[src/rtl/rca_pkg.sv]
// Shared types and constants for the sequenced ripple-carry adder controller.
`timescale 1ns/1ps
package rca_pkg;

  typedef enum logic [1:0] {
    StIdle = 2'd0,
    StAdd  = 2'd1,
    StDone = 2'd2
  } rca_state_e;

  localparam int unsigned NIBBLE_W = 4;

  function automatic int unsigned num_steps(input int unsigned width);
    return width / NIBBLE_W;
  endfunction

endpackage

[src/rtl/rca_seq_ctrl_slice.sv]
// 4-bit ripple-carry adder slice; with RCA_SEQ_OVF_EN it also exposes the carry into bit 3.
`timescale 1ns/1ps
module rca_seq_ctrl_slice (
  input  logic [3:0] a,
  input  logic [3:0] b,
  input  logic       c_in,
  output logic [3:0] s,
  output logic       c_out
`ifdef RCA_SEQ_OVF_EN
  ,
  output logic       c_msb
`endif
);

  logic [4:0] c;

  always_comb begin
    c    = '0;
    s    = '0;
    c[0] = c_in;
    for (int i = 0; i < 4; i++) begin
      s[i]   = a[i] ^ b[i] ^ c[i];
      c[i+1] = (a[i] & b[i]) | (a[i] & c[i]) | (b[i] & c[i]);
    end
  end

  assign c_out = c[4];
`ifdef RCA_SEQ_OVF_EN
  assign c_msb = c[3];
`endif

endmodule

[src/rtl/rca_seq_ctrl.sv]
// Wide adder that walks one shared 4-bit slice over the operands, LSB nibble first.
// Optional signed-overflow output enabled by defining RCA_SEQ_OVF_EN.
`timescale 1ns/1ps
module rca_seq_ctrl
  import rca_pkg::*;
#(
  parameter int unsigned WIDTH = 16
) (
  input  logic             clk,
  input  logic             rst_n,
  input  logic             start_valid,
  output logic             start_ready,
  input  logic [WIDTH-1:0] a,
  input  logic [WIDTH-1:0] b,
  input  logic             c_in,
  output logic             res_valid,
  input  logic             res_ready,
  output logic [WIDTH-1:0] sum,
  output logic             c_out,
  output logic             busy
`ifdef RCA_SEQ_OVF_EN
  ,
  output logic             ovf
`endif
);

  localparam int unsigned N    = num_steps(WIDTH);
  localparam int unsigned IdxW = $clog2(N);

  if ((WIDTH % NIBBLE_W) != 0 || WIDTH < 8) begin : g_bad_width
    $error("rca_seq_ctrl: WIDTH must be a multiple of 4 and at least 8");
  end

  rca_state_e       state_q, state_d;
  logic [WIDTH-1:0] a_q, a_d, b_q, b_d, sum_q, sum_d;
  logic [IdxW-1:0]  idx_q, idx_d;
  logic             carry_q, carry_d, c_out_q, c_out_d;

  logic [3:0] slice_a, slice_b, slice_s;
  logic       slice_co;
  logic       last_step;

  assign slice_a   = a_q[NIBBLE_W*int'(idx_q) +: NIBBLE_W];
  assign slice_b   = b_q[NIBBLE_W*int'(idx_q) +: NIBBLE_W];
  assign last_step = (idx_q == IdxW'(N - 1));

`ifdef RCA_SEQ_OVF_EN
  logic slice_c_msb;
  logic ovf_q, ovf_d;

  rca_seq_ctrl_slice u_slice (
    .a     (slice_a),
    .b     (slice_b),
    .c_in  (carry_q),
    .s     (slice_s),
    .c_out (slice_co),
    .c_msb (slice_c_msb)
  );
`else
  rca_seq_ctrl_slice u_slice (
    .a     (slice_a),
    .b     (slice_b),
    .c_in  (carry_q),
    .s     (slice_s),
    .c_out (slice_co)
  );
`endif

  always_comb begin
    state_d = state_q;
    a_d     = a_q;
    b_d     = b_q;
    sum_d   = sum_q;
    idx_d   = idx_q;
    carry_d = carry_q;
    c_out_d = c_out_q;
`ifdef RCA_SEQ_OVF_EN
    ovf_d   = ovf_q;
`endif
    unique case (state_q)
      StIdle: begin
        if (start_valid) begin
          a_d     = a;
          b_d     = b;
          carry_d = c_in;
          idx_d   = '0;
          sum_d   = '0;
          state_d = StAdd;
        end
      end
      StAdd: begin
        sum_d[NIBBLE_W*int'(idx_q) +: NIBBLE_W] = slice_s;
        carry_d = slice_co;
        if (last_step) begin
          c_out_d = slice_co;
`ifdef RCA_SEQ_OVF_EN
          // Signed overflow: carry into the MSB disagrees with carry out of it.
          ovf_d   = slice_c_msb ^ slice_co;
`endif
          idx_d   = '0;
          state_d = StDone;
        end else begin
          idx_d = idx_q + IdxW'(1);
        end
      end
      StDone: begin
        if (res_ready) state_d = StIdle;
      end
      default: state_d = StIdle;
    endcase
  end

  always_ff @(posedge clk or negedge rst_n) begin
    if (!rst_n) begin
      state_q <= StIdle;
      a_q     <= '0;
      b_q     <= '0;
      sum_q   <= '0;
      idx_q   <= '0;
      carry_q <= 1'b0;
      c_out_q <= 1'b0;
`ifdef RCA_SEQ_OVF_EN
      ovf_q   <= 1'b0;
`endif
    end else begin
      state_q <= state_d;
      a_q     <= a_d;
      b_q     <= b_d;
      sum_q   <= sum_d;
      idx_q   <= idx_d;
      carry_q <= carry_d;
      c_out_q <= c_out_d;
`ifdef RCA_SEQ_OVF_EN
      ovf_q   <= ovf_d;
`endif
    end
  end

  assign start_ready = (state_q == StIdle);
  assign res_valid   = (state_q == StDone);
  assign busy        = (state_q != StIdle);
  assign sum         = sum_q;
  assign c_out       = c_out_q;
`ifdef RCA_SEQ_OVF_EN
  assign ovf         = ovf_q;
`endif

endmodule

[config.mk]
export PLATFORM = asap7
export DESIGN_NAME = rca_seq_ctrl
export DESIGN_NICKNAME = d
export VERILOG_FILES = /design/src/rtl/rca_pkg.sv /design/src/rtl/rca_seq_ctrl_slice.sv /design/src/rtl/rca_seq_ctrl.sv
export SDC_FILE = /design/constraint.sdc
export NUM_CORES = 1
export LEC_CHECK = 0
export CORE_ASPECT_RATIO = 1.5
export CORE_UTILIZATION = 57
export CORNER = TC
export CTS_CLUSTER_DIAMETER = 25
export DETAILED_ROUTE_END_ITERATION = 6
export DONT_BUFFER_PORTS = 1
export GPL_TIMING_DRIVEN = 1
export HOLD_SLACK_MARGIN = 8.0
export PLACE_DENSITY = 0.78
export SLEW_MARGIN = 20
export SYNTH_ARGS = -nofsm -noshare
export SYNTH_HDL_FRONTEND = slang
export SYNTH_HIERARCHICAL = 1
export SYNTH_MINIMUM_KEEP_SIZE = 0
export SYNTH_SLANG_ARGS = --single-unit
[constraint.sdc]
# times in ps, capacitances in fF
create_clock -name clk -period 400 [get_ports clk]
set_input_delay 60 -clock clk [delete_from_list [all_inputs] [get_ports clk]]
set_output_delay 60 -clock clk [all_outputs]
set_load 2 [all_outputs]
---- Word level (Yosys, flattened, before mapping) ----
Index checks and enable logic that the tools add are counted.
word-level totals
  register bits ........................... 54
  bits of input ports ..................... 37
  output and inout port bits .............. 20
  logic and storage cells ................. 66
operators by class
  add/sub/neg operators ................... 2
  eq/ne operators ......................... 6
  shifts and indexed selects .............. 4
  muxes and demuxes ....................... 12
  bitwise gates (word level) .............. 28
  reduce and logical (&&, ||, !) cells .... 7
operators with widths
  cell                                                                     number
  4-bit negation with 34-bit output                                        1
  4-bit by 34-bit variable shift with 16-bit output, first input constant  1
  4-bit by 34-bit indexed part select with 16-bit output                   1
  16-bit case mux with 2 select lines                                      1
  16-bit by 5-bit indexed part select with 4-bit output                    2
  16-bit bitwise mux                                                       1
  16-bit 2-to-1 mux                                                        1
  1-bit bitwise AND                                                        12
  2-bit 2-to-1 mux                                                         5
  1-bit OR                                                                 8
  1-bit bitwise XOR                                                        8
  2-bit case mux with 3 select lines                                       1
  2-bit AND reduction                                                      3
  2-bit == test, second input constant                                     2
  2-bit inequality test, second input constant                             2
  2-bit case mux with 2 select lines                                       1
  2-bit nonzero test                                                       2
  3-bit AND reduction                                                      1
  2-bit by 1-bit adder with 2-bit output, second input constant            1
  2-bit by 1-bit == test with 1-bit output, second input constant          1
  2-bit logical NOT                                                        1
  2-bit by 1-bit inequality test with 1-bit output, second input constant  1
  1-bit case mux with 2 select lines                                       1
  1-bit 2-to-1 mux                                                         1

---- Depth between registers and ports, before layout ----
Gate-level depths: netlist of the first run.
  word-level depth ........................ 14
  mapped depth ............................ 11
  depth with buffers taken out ............ 10

---- By module ----
Netlist of the first run, hierarchy kept.
modules (own cells, without submodules)
  module              instances  cells an instance  area an instance (µm²)  sequential area each (µm²)
  rca_seq_ctrl        1          249                38.098                  20.470
  rca_seq_ctrl_slice  1          12                 1.400                   0.000

---- Worst setup path after synthesis of the first run ----
Ideal clock, no wire load.
  path type ............................... reg-to-reg
  start ................................... register idx_q[1]
  end ..................................... register sum_q[15] (netlist: sum[15])
  library setup time ...................... 21.9 ps
  data arrival time ....................... 407.3 ps
  required time ........................... 378.1 ps
  setup slack ............................. -29.2 ps
  cell stages (with the launch flop) ...... 12
  path buffers ............................ 2
  clock period less this slack ............ 429.2 ps
  cells stage by stage .................... DFFASRHQNx1 -> BUFx6f -> BUFx3 -> OA211x2 -> AO21x1 -> FAx1 -> INVx3 -> FAx1 -> FAx1 -> INVx3 -> FAx1 -> AO32x1
between the ends
  longest elaborated chain between the ends .. 14
  elaborated cells on any way between the ends .. 30
  classes of those cells .................. 1 x add/sub; 4 x shift; 2 x mux; 23 x bitwise
ends and longest elaborated chain
  element                                                   line                      text
  start, declared                                           rca_seq_ctrl.sv:36        logic [IdxW-1:0] idx_q, idx_d;
  start signal, assigned                                    rca_seq_ctrl.sv:130       idx_q <= idx_d;
  16-bit by 5-bit indexed part select with 4-bit output *   rca_seq_ctrl.sv:44        assign slice_b = b_q[NIBBLE_W*int'(idx_q) +: NIBBLE_W];
  named net slice_b[0]                                      rca_seq_ctrl.sv:39        logic [3:0] slice_a, slice_b, slice_s;
  1-bit bitwise AND                                         rca_seq_ctrl_slice.sv:23  c[i+1] = (a[i] & b[i]) | (a[i] & c[i]) | (b[i] & c[i]);
  1-bit OR                                                  rca_seq_ctrl_slice.sv:23
  1-bit OR *                                                rca_seq_ctrl_slice.sv:23
  1-bit bitwise AND                                         rca_seq_ctrl_slice.sv:23
  1-bit OR                                                  rca_seq_ctrl_slice.sv:23
  1-bit OR *                                                rca_seq_ctrl_slice.sv:23
  1-bit bitwise AND                                         rca_seq_ctrl_slice.sv:23
  1-bit OR                                                  rca_seq_ctrl_slice.sv:23
  1-bit OR *                                                rca_seq_ctrl_slice.sv:23
  1-bit bitwise XOR *                                       rca_seq_ctrl_slice.sv:22  s[i] = a[i] ^ b[i] ^ c[i];
  named net slice_s[3]                                      rca_seq_ctrl.sv:39
  4-bit by 34-bit indexed part select with 16-bit output *  rca_seq_ctrl.sv:92        sum_d[NIBBLE_W*int'(idx_q) +: NIBBLE_W] = slice_s;
  16-bit bitwise mux *                                      rca_seq_ctrl.sv:92
  16-bit case mux with 2 select lines *                     rca_seq_ctrl.sv:80        unique case (state_q)
  end signal, assigned                                      rca_seq_ctrl.sv:129       sum_q <= sum_d;
  end, declared                                             rca_seq_ctrl.sv:35        logic [WIDTH-1:0] a_q, a_d, b_q, b_d, sum_q, sum_d;
The timed path passes the listed nets; every way through them passes the cells marked *.
A chain may end at the register's enable or synchronous reset.

---- Worst setup path after layout of the first run ----
  start ................................... register idx_q[1]
  end ..................................... register sum_q[15] (netlist: sum[15])
between the ends
  longest elaborated chain between the ends .. 14
  elaborated cells on any way between the ends .. 30
  classes of those cells .................. 1 x add/sub; 4 x shift; 2 x mux; 23 x bitwise
ends and longest elaborated chain
  element                                                   line                      text
  16-bit by 5-bit indexed part select with 4-bit output *   rca_seq_ctrl.sv:43        assign slice_a = a_q[NIBBLE_W*int'(idx_q) +: NIBBLE_W];
  named net slice_a[0]                                      rca_seq_ctrl.sv:39
  1-bit bitwise AND                                         rca_seq_ctrl_slice.sv:23
  1-bit OR * (2 in series)                                  rca_seq_ctrl_slice.sv:23
  1-bit bitwise AND                                         rca_seq_ctrl_slice.sv:23
  1-bit OR                                                  rca_seq_ctrl_slice.sv:23
  1-bit OR *                                                rca_seq_ctrl_slice.sv:23
  1-bit bitwise AND                                         rca_seq_ctrl_slice.sv:23
  1-bit OR                                                  rca_seq_ctrl_slice.sv:23
  1-bit OR *                                                rca_seq_ctrl_slice.sv:23
  1-bit bitwise XOR *                                       rca_seq_ctrl_slice.sv:22
  named net slice_s[3]                                      rca_seq_ctrl.sv:39
  4-bit by 34-bit indexed part select with 16-bit output *  rca_seq_ctrl.sv:92
  16-bit bitwise mux *                                      rca_seq_ctrl.sv:92
  16-bit case mux with 2 select lines *                     rca_seq_ctrl.sv:80
Marked as above.

==> metrics.cfg, run 1 <==
[run_status]
status = finished with violations
violations = setup timing

[sta]
slew_viol_final = 0
worst_pin_slew_ps = 226.5
fin_ws_ps = -6.702
setup-tns-final_ps = -16.93
min_period_ps = 406.7
relSlewSlack_pct = 29.23
min_period_over_period_pct = 101.7
clock-skew-final_ps = 7.810
finalSetupViolCount = 4
fmax_ghz = 2.459
rsz0062_at_grt = true
finalHoldViolations = 0

[yosys]
synth-xor-area-share_pct = 0
ys_seq_area_share_pct = 51.83
synth_compound_area_share_pct = 21.19
synth_comb_area_leader = compound AO/OA/AOI/OAI gates
async_reset_ff_share_pct = 100.0
synth.top_cell.area_share_pct = 51.83
synth_top_cell_by_area = DFFASRHQNx1
post_synth.cell_area_avg_um2 = 0.1513
yosys.area_share.adder_pct = 2.067
ys_ff_latch = 54
synth-simple-area-share_pct = 15.69
synth_area_leaders = DFFASRHQNx1, AO21x1, NOR2x1
ys.flop_type = DFFASRHQNx1
yosys_warnings = 33
synth.distinct_cells = 27
syn_inst = 261
syn-cell-area_um2 = 39.50

[setup_path]
reg2reg_from = idx_q[1]
path_class = reg -> reg
crit_fanout = 9
path_common_cell = FAx1
worst_r2r_path_depth = 12
timing.rr.end = sum[15]
crit_required_ps = 441
crit_arrival_ps = 448
crit_path_cell_trace = BUFx6f, NAND2x1, OA211x2, AO21x1, FAx1, INVx3, FAx1, FAx1, INVx3, FAx1, BUFx3, AO32x1
startpoint_type = register
slowest_delay_ps = 71
worstSetupEndpointType = register
reg2reg_slack_ps = -7
crit_slowest_cell = DFFASRHQNx1

[finish]
final_cell_mix = DFFASRHQNx1, TIEHIx1, AO21x1
area_growth_pct = 17.90
layout.nets = 394
design_area_um2 = 46.57
post-route-util_pct = 69.06
drive_above_1_share_pct = 28.61
diodes = 0
fin_cells = 427

[drt]
wl_per_cell_um = 1.534
vias = 2511
first_pass_iters = 4
final_antenna_net_count = 0
drt_iter0_drc = 46
drt-total-wl_um = 655
avgViaCountPerCell = 5.881
drc = 0

[die]
die_h_um = 12.19
start_util_pct = 58.57
ioPinCount = 57
die_area_um2 = 107.3
die_w_um = 8.796
row_count = 37
coreArea_um2 = 67.43

[clocking]
cts_made_buffers = 5
cts-resized-gates = 0
cts_root_buf = BUFx2
clockBufferDepth = 2
worstSkewPairLatency_ps = 59
clk_pin_slew_ps = 47
cts.sinks = 54
cts_tree = built
cts_max_level = 2

[place]
hpwl_um = 496
placed_area_um2 = 43.22
pre_cts_ws_ps = -11.39
port_buffers = 0
dp.cells = 383
place.gp.congestion = 0.5415

[global_routing]
grtUsageTotal_pct = 7.980
top_usage_layer = M3
grt_pass1_vias = 2482
grtUsagem3_pct = 17.55
grt_max_degree = 55
grtUsagem4_pct = 2.768
use_m2_pct = 15.75
grt_pass1_wl_um = 1117
grt_overflow = 0

[flow_run]
max_cap_violations = 0

[hold_path]
holdPathStages = 2
hold_path_startpoint = b[15]
hold_end = b_q[15]
hold_class = in -> reg

[power]
power_density_mw_per_mm2 = 19350
ir_worst_vdd_mv = 4.809
leakage_nw = 27.25

==> cells in the mapped netlist (4+ instances only) <==
library cell,number
AO22x2,12
INVx3,9
BUFx2,4
NOR2x1,40
AND2x2,4
OR2x2,8
FAx1,4
NAND2x1,8
BUFx6f,4
DFFASRHQNx1,54
OAI21x1,8
AO32x1,4
AO21x1,45
INVx1,30
OA211x2,8
==> critical path: cells and delay by family, from the launching register on <==
family | cells | cell delay, ps
compound gates | 3 | 86
buf+inv | 4 | 79
simple gates | 1 | 9
flops | 1 | 71
fa+ha+maj | 4 | 143
==> per-layer routing <==
metal | share of wire, % | routed length [um]
M2 | 31 | 205
M3 | 55 | 360
M4 | 9.3 | 61
M5 | 4.1 | 27
M6 | 0 | 0
M7 | 0 | 0
==> power by group <==
group / total [mW] / internal [mW] / switching (mW)
clock network: 0.0689 / 0.0223 / 0.0466
logic: 0.522 / 0.249 / 0.273
registers: 0.310 / 0.256 / 0.0535
==> state kept, by name (all words and copies together) (netlist names) <==
register and flops:
state_q 2, c_out 1, idx_q 2, a_q 16
carry_q 1, sum 16, b_q 16
==> final cells by class <==
class / instances / area, um2
flip-flops and latches: 54 / 20.47
inverters: 40 / 2.027
well taps: 74 / 2.158
clock inverters: 1 / 0.07290
clock buffers: 6 / 0.5395
fillers: 341 / 20.86
multi-input cells: 153 / 15.38
tie cells: 54 / 2.362
repair buffers: 45 / 3.558
==> worst max-delay path by stage <==
stage / startpoint / end
2_1_floorplan: idx_q[1] / sum[15]
4_1_cts: idx_q[1] / sum[15]
5_1_grt: idx_q[1] / sum[15]
3_5_place_dp: idx_q[1] / sum[15]
6_report: idx_q[1] / sum[15]
3_3_place_gp: idx_q[1] / sum[15]
==> stage by stage <==
step,power [mW],hold slack [ps]
4_1_cts,0.8892,12.30
5_1_grt,0.9374,8.183
3_3_place_gp,0.7962,40.00
2_1_floorplan,0.7626,38.84
6_report,0.9009,11.64
3_5_place_dp,0.8003,40.01
==> kinds of logic after synthesis <==
family          Yosys count
other cells               1
flops                    54
buf+inv                  53
compound gates           80
simple gates             69
fa+ha+maj                 4
==> repair_timing <==
action | in CTS | in global routing
endpoints found under the hold margin | 87 | 0
endpoints found under the setup margin | 4 | 8
pin swaps | 4 | 4
hold buffers | 34 | 0
setup buffers | 2 | 1
No activity file was read; power rests on OpenSTA's default activity.
==> run 2: changes to the inputs <==
- CORE_MARGIN: not set -> 1.5
- SYNTH_HIERARCHICAL: 1 -> not set
- SYNTH_MINIMUM_KEEP_SIZE: 0 -> not set
==> metrics.cfg, run 2 <==
[yosys]
async_reset_ff_share_pct = 100.0  ; unchanged
synth_top_cell_by_area = DFFASRHQNx1
synth_area_leaders = DFFASRHQNx1, NOR2x1, AO21x1
ys.flop_type = DFFASRHQNx1
syn_inst = 255  ; -2.3%
synth.top_cell.area_share_pct = 51.30  ; -0.53 points
ys_seq_area_share_pct = 51.30  ; -0.53 points
synth.distinct_cells = 25  ; -7.4%
syn-cell-area_um2 = 39.91  ; +1.0%
yosys_warnings = 1  ; -97%
synthTopCellsByCount = DFFASRHQNx1, NOR2x1, AO21x1
ys_ff_latch = 54  ; unchanged
yosysMostFrequentCell = DFFASRHQNx1
post_synth.cell_area_avg_um2 = 0.1565  ; +3.4%

[drt]
drt_iter0_drc = 51  ; +11%
vias = 2528  ; +0.68%
first_pass_iters = 3  ; -1
drc = 0  ; unchanged
avgViaCountPerCell = 6.019  ; +2.4%
final_antenna_net_count = 0  ; unchanged
drt-total-wl_um = 726  ; +11%
wl_per_cell_um = 1.729  ; +13%

[setup_path]
path_common_cell = FAx1
crit_slowest_cell = DFFASRHQNx1
crit_path_cell_trace = BUFx3, AND2x4, AO21x1, OR2x2, OA21x2, FAx1, FAx1, FAx1, INVx1, FAx1, BUFx3, AO22x2
path_class = reg -> reg
crit_required_ps = 457  ; +16 ps
crit_fanout = 6  ; -3
crit_arrival_ps = 460  ; +12 ps
slowest_delay_ps = 75  ; +4 ps
startpoint_type = register
worstSetupEndpointType = register

[die]
ioPinCount = 57  ; unchanged
die_h_um = 13.25  ; +8.6%
coreArea_um2 = 67.97  ; +0.80%
die_area_um2 = 130.2  ; +21%
die_w_um = 9.831  ; +12%
row_count = 37  ; unchanged
start_util_pct = 58.71  ; +0.14 points

[sta]
hold_slack_ps = 13.79  ; +2.154 ps
rsz0062_at_grt = true
finalHoldViolations = 0  ; unchanged
fmax_ghz = 2.481  ; +0.91%
slew_viol_final = 0  ; unchanged
finalSetupViolCount = 3  ; -1
min_period_ps = 403.1  ; -3.650 ps
clock-skew-final_ps = 6.476  ; -1.334 ps
worst_pin_slew_ps = 255.9  ; +29.46 ps
min_period_over_period_pct = 100.8  ; -0.91 points
fin_ws_ps = -3.052  ; +3.650 ps
relSlewSlack_pct = 20.02  ; -9.2 points

[finish]
drive_above_1_share_pct = 37.28  ; +8.7 points
final_cell_mix = DFFASRHQNx1, TIEHIx1, BUFx2
layout.nets = 387  ; -1.8%
diodes = 0  ; unchanged
design_area_um2 = 46.45  ; -0.25%
area_growth_pct = 16.41

[clocking]
worstSkewPairLatency_ps = 58  ; about the same
cts_root_buf = BUFx2
cts.sinks = 54  ; unchanged
clockBufferDepth = 2  ; unchanged
cts_made_buffers = 5  ; unchanged
clk_pin_slew_ps = 46  ; about the same
cts_tree = built
cts_max_level = 2  ; unchanged

[global_routing]
grt_pass1_wl_um = 1165  ; +4.3%
grt_overflow = 0  ; unchanged
grt_pass1_vias = 2388  ; -3.8%
grt_max_degree = 55  ; unchanged
grtUsageTotal_pct = 6.942  ; -1.0 points

[power]
leakage_nw = 27.16  ; -0.32%
power_density_mw_per_mm2 = 19820  ; +2.5%
ir_worst_vdd_mv = 5.859  ; +22%

[place]
placed_area_um2 = 42.91  ; -0.71%
hpwl_um = 532.2  ; +7.3%
place.gp.congestion = 0.5193  ; -4.1%
port_buffers = 0  ; unchanged

[flow_run]
max_cap_violations = 0  ; unchanged

[run_status]
status = finished with violations
violations = setup timing

[hold_path]
hold_class = in -> reg

==> run 2: changes by cell type after synthesis, sizes merged, moves of 4 or more <==
cell,before,now
INV,40,27
BUF,13,17
AND2,4,14
OA21,2,8
OAI21,8,3
AO32,4,0
NAND2,8,3
OA211,8,2
AO22,12,16
==> run 2: through the flow <==
stage          cells  power (mW)  setup TNS [ps]  utilization [%]  worst slack [ps]
3_3_place_gp     373      0.8249          -94.55            63.13            -23.66
4_1_cts          419      0.9232          -7.695            68.23            -2.766
3_5_place_dp     373      0.8317          -127.9            63.13            -31.99
2_1_floorplan    308      0.7892          -21.18                -            -5.295
6_report         420      0.9208          -8.837            68.34            -3.052
5_1_grt          420      0.9575          -55.53            68.34            -15.76
==> run 2: layout make-up <==
cell class | instances | area [um2]
fillers | 370 | 21.52
clock buffers | 7 | 0.5103
well taps | 74 | 2.158
tie cells | 54 | 2.362
multi-input cells | 156 | 16.10
flip-flops and latches | 54 | 20.47
inverters | 27 | 1.181
repair buffers | 48 | 3.674
==> run 2: critical path: cells and delay by family, from the launching register on <==
kind | cells | cell delay [ps]
AOI/OAI and AO/OA | 3 | 65
adders and majority gates | 4 | 141
buffers and inverters | 3 | 77
DFF | 1 | 75
and+or+nand+nor | 2 | 42
==> run 2: cell families after synthesis <==
family                     Yosys count  synth area share, %
buffers and inverters               44                8.403
other                                1               0.1096
adders and majority gates            4                2.046
DFF                                 54                51.30
AOI/OAI and AO/OA                   80                21.63
and+or+nand+nor                     72                16.51
==> run 2: report_power, final <==
group          switching (mW)  internal, mW
Sequential             0.0529         0.258
Clock                  0.0464        0.0177
Combinational           0.265         0.281
==> run 2: worst paths after layout <==
check | start | endpoint | slack, ps | cells after the start
max | idx_q[0] | sum[15] | -3 | 12
min | b[9] | b_q[9] | 14 | 2
max reg2reg | idx_q[0] | sum[15] | -3 | 12
min reg2reg | carry_q | carry_q | 64 | 1
max in group asynchronous | rst_n | a_q[15] | 303 | 1
min in group asynchronous | rst_n | sum[12] | 31 | 1
==> run 2: repair_timing <==
action	in CTS	in global routing
endpoints found under the hold margin	88	1
pin swaps	2	2
hold buffers	35	1
endpoints found under the setup margin	4	4
gates resized for setup	1	0
gates cloned	0	0
setup buffers	4	0
==> run 2: routing by layer <==
metal  up-vias  wire (um)  share of wire (%)  GRT usage [%]
M1         949          -                  -              -
M2        1392        235                 32          13.50
M3         155        385                 53          14.90
M4          32         67                9.2          2.585
M5           0         37                5.1          2.906
M6           0          0                  0              0
M7           -          0                  0              0
==> run 3: changes to the inputs <==
- CORE_UTILIZATION: 57 -> 55
- CTS_BUF_LIST: not set -> BUFx4_ASAP7_75t_R BUFx8_ASAP7_75t_R
- PLACE_DENSITY: 0.78 -> 0.76
==> metrics.cfg, run 3 (same netlist as run 2, synthesis figures left out) <==
[run_status]
status = finished with violations
violations = setup timing

[sta]
finalHoldViolations = 0  ; unchanged
fin_ws_ps = -7.331  ; -4.278 ps
worst_pin_slew_ps = 232.3  ; -23.58 ps
min_period_over_period_pct = 101.8  ; +1.1 points
min_period_ps = 407.3  ; +4.278 ps
finalSetupViolCount = 4  ; +1
setup-tns-final_ps = -27.03  ; -18.19 ps
relSlewSlack_pct = 27.39  ; +7.4 points
clock-skew-final_ps = 5.244  ; -1.232 ps
rsz0062_at_grt = true
fmax_ghz = 2.455  ; -1.1%
slew_viol_final = 0  ; unchanged

[clocking]
clk_pin_slew_ps = 31  ; -15 ps
cts.sinks = 54  ; unchanged
cts_max_level = 2  ; unchanged
worstSkewPairLatency_ps = 60  ; +2 ps
cts_made_buffers = 5  ; unchanged
cts_tree = built
clockBufferDepth = 2  ; unchanged
cts_root_buf = BUFx4

[setup_path]
slowest_delay_ps = 86  ; +11 ps
crit_path_cell_trace = AND2x2, AO21x1, OR2x2, OA21x2, FAx1, FAx1, FAx1, INVx1, FAx1, BUFx3, AO22x2
crit_required_ps = 455  ; about the same
crit_slowest_cell = DFFASRHQNx1
worstSetupEndpointType = register
crit_fanout = 7  ; +1
path_common_cell = FAx1
startpoint_type = register
path_class = reg -> reg
crit_arrival_ps = 462  ; +3 ps

[power]
ir_worst_vdd_mv = 4.297  ; -27%
p_sw_share_pct = 39.19  ; -0.33 points
clockPowerShare_pct = 8.0  ; +1.0 points
seq_power_share_pct = 33.8  ; about the same
p_sw_mw = 0.3633  ; -0.15%
p_comb_share_pct = 58.2  ; -1.1 points
power_density_mw_per_mm2 = 19920  ; +0.50%
leakage_nw = 27.43  ; +0.98%
p_int_mw = 0.5638  ; +1.2%

[drt]
wl_per_cell_um = 1.710  ; -1.1%
avgViaCountPerCell = 5.819  ; -3.3%
wl_m2_um = 244  ; +3.8%
drt-total-wl_um = 718  ; -1.1%
final_antenna_net_count = 0  ; unchanged
drc = 0  ; unchanged
drt_iter0_drc = 64  ; +25%
first_pass_iters = 2  ; -1
route.m3.wl_um = 378  ; -1.8%
vias = 2444  ; -3.3%
dr_wl_m4_um = 57  ; -15%

[die]
ioPinCount = 57  ; unchanged
die_area_um2 = 133.7  ; +2.7%
start_util_pct = 56.27  ; -2.4 points
die_h_um = 13.43  ; +1.4%
die_w_um = 9.954  ; +1.3%
row_count = 38  ; +2.7%
coreArea_um2 = 70.92  ; +4.3%

[global_routing]
grtUsageTotal_pct = 6.740  ; -0.20 points
grt_pass1_vias = 2359  ; -1.2%
grt_overflow = 0  ; unchanged
grt_pass1_wl_um = 1150  ; -1.3%
grt_max_degree = 55  ; unchanged

[finish]
area_growth_pct = 16.63
final_cell_mix = DFFASRHQNx1, TIEHIx1, NOR2x1, BUFx2, AO21x1
drive_above_1_share_pct = 37.21  ; -0.074 points
diodes = 0  ; unchanged
layout.nets = 384  ; -0.78%
fin_cells = 420  ; unchanged

[place]
dp.cells = 376  ; +0.80%
pre_cts_ws_ps = -14.25  ; +17.74 ps
hpwl_um = 542.8  ; +2.0%
place.gp.congestion = 0.5295  ; +2.0%
port_buffers = 0  ; unchanged

[hold_path]
hold_class = in -> reg

[flow_run]
max_cap_violations = 0  ; unchanged

==> run 3: changes by cell type in the layout (fill, tap and decap cells not counted), sizes merged <==
cell / previous run / this run
BUF: 55 / 50
INV: 27 / 30
==> run 3: worst paths after layout <==
path | start | end | slack [ps] | cells past startpoint
worst max-delay path | idx_q[0] | sum[3] | -7 | 11
worst min-delay path | start_valid | carry_q | 14 | 3
worst max register to register | idx_q[0] | sum[3] | -7 | 11
worst min register to register | carry_q | carry_q | 66 | 1
max in group asynchronous | rst_n | a_q[12] | 312 | 1
min in group asynchronous | rst_n | b_q[5] | 42 | 1
==> run 3: power by group through the flow <==
stage | registers (mW) | logic, mW | clock network (mW)
floorplan | 0.303 | 0.486 | 0
global placement | 0.319 | 0.511 | 0
detailed placement | 0.319 | 0.518 | 0
CTS | 0.314 | 0.544 | 0.0752
global route | 0.319 | 0.568 | 0.0806
finish | 0.314 | 0.539 | 0.0743
==> run 3: timing repair <==
action	CTS	global route
hold endpoints to repair	87	0
setup buffers	2	0
setup endpoints to repair	4	4
pin swaps	2	2
hold buffers	34	0
resized for setup	1	0
==> run 3: through the flow <==
stage	utilization, %	area (um2)	hold slack [ps]	total power, mW
2_1_floorplan	-	42.24	38.84	0.7892
3_3_place_gp	60.88	43.17	40.51	0.8298
3_5_place_dp	60.88	43.17	40.50	0.8367
4_1_cts	65.63	46.54	12.20	0.9337
5_1_grt	65.63	46.54	8.701	0.9675
6_report	65.63	46.54	13.88	0.9272
==> run 3: final cells by class <==
class,count,area [um2]
clock inverter,3,0.1895
tie,54,2.362
timing repair buffer,45,3.558
multi-input combinational,156,16.04
inverter,27,1.196
tap,76,2.216
clock buffer,5,0.5103
fill,417,24.38
sequential,54,20.47
==> run 3: worst max-delay path, delay by kind of cell, from the launching register on <==
family	cells	cell delay, ps
adders and majority gates	4	147
and+or+nand+nor	2	55
AOI/OAI and AO/OA	3	68
DFF	1	86
buffers and inverters	2	45
==> run 3: layer usage <==
| metal | global-route usage [%] | up-vias | part of all wire (%) |
|---|---|---|---|
| M1 | - | 944 | - |
| M2 | 13.23 | 1344 | 34 |
| M3 | 14.36 | 122 | 53 |
| M4 | 2.395 | 34 | 7.9 |
| M5 | 2.857 | 0 | 5.4 |
| M6 | 0 | 0 | 0 |
| M7 | 0 | - | 0 |
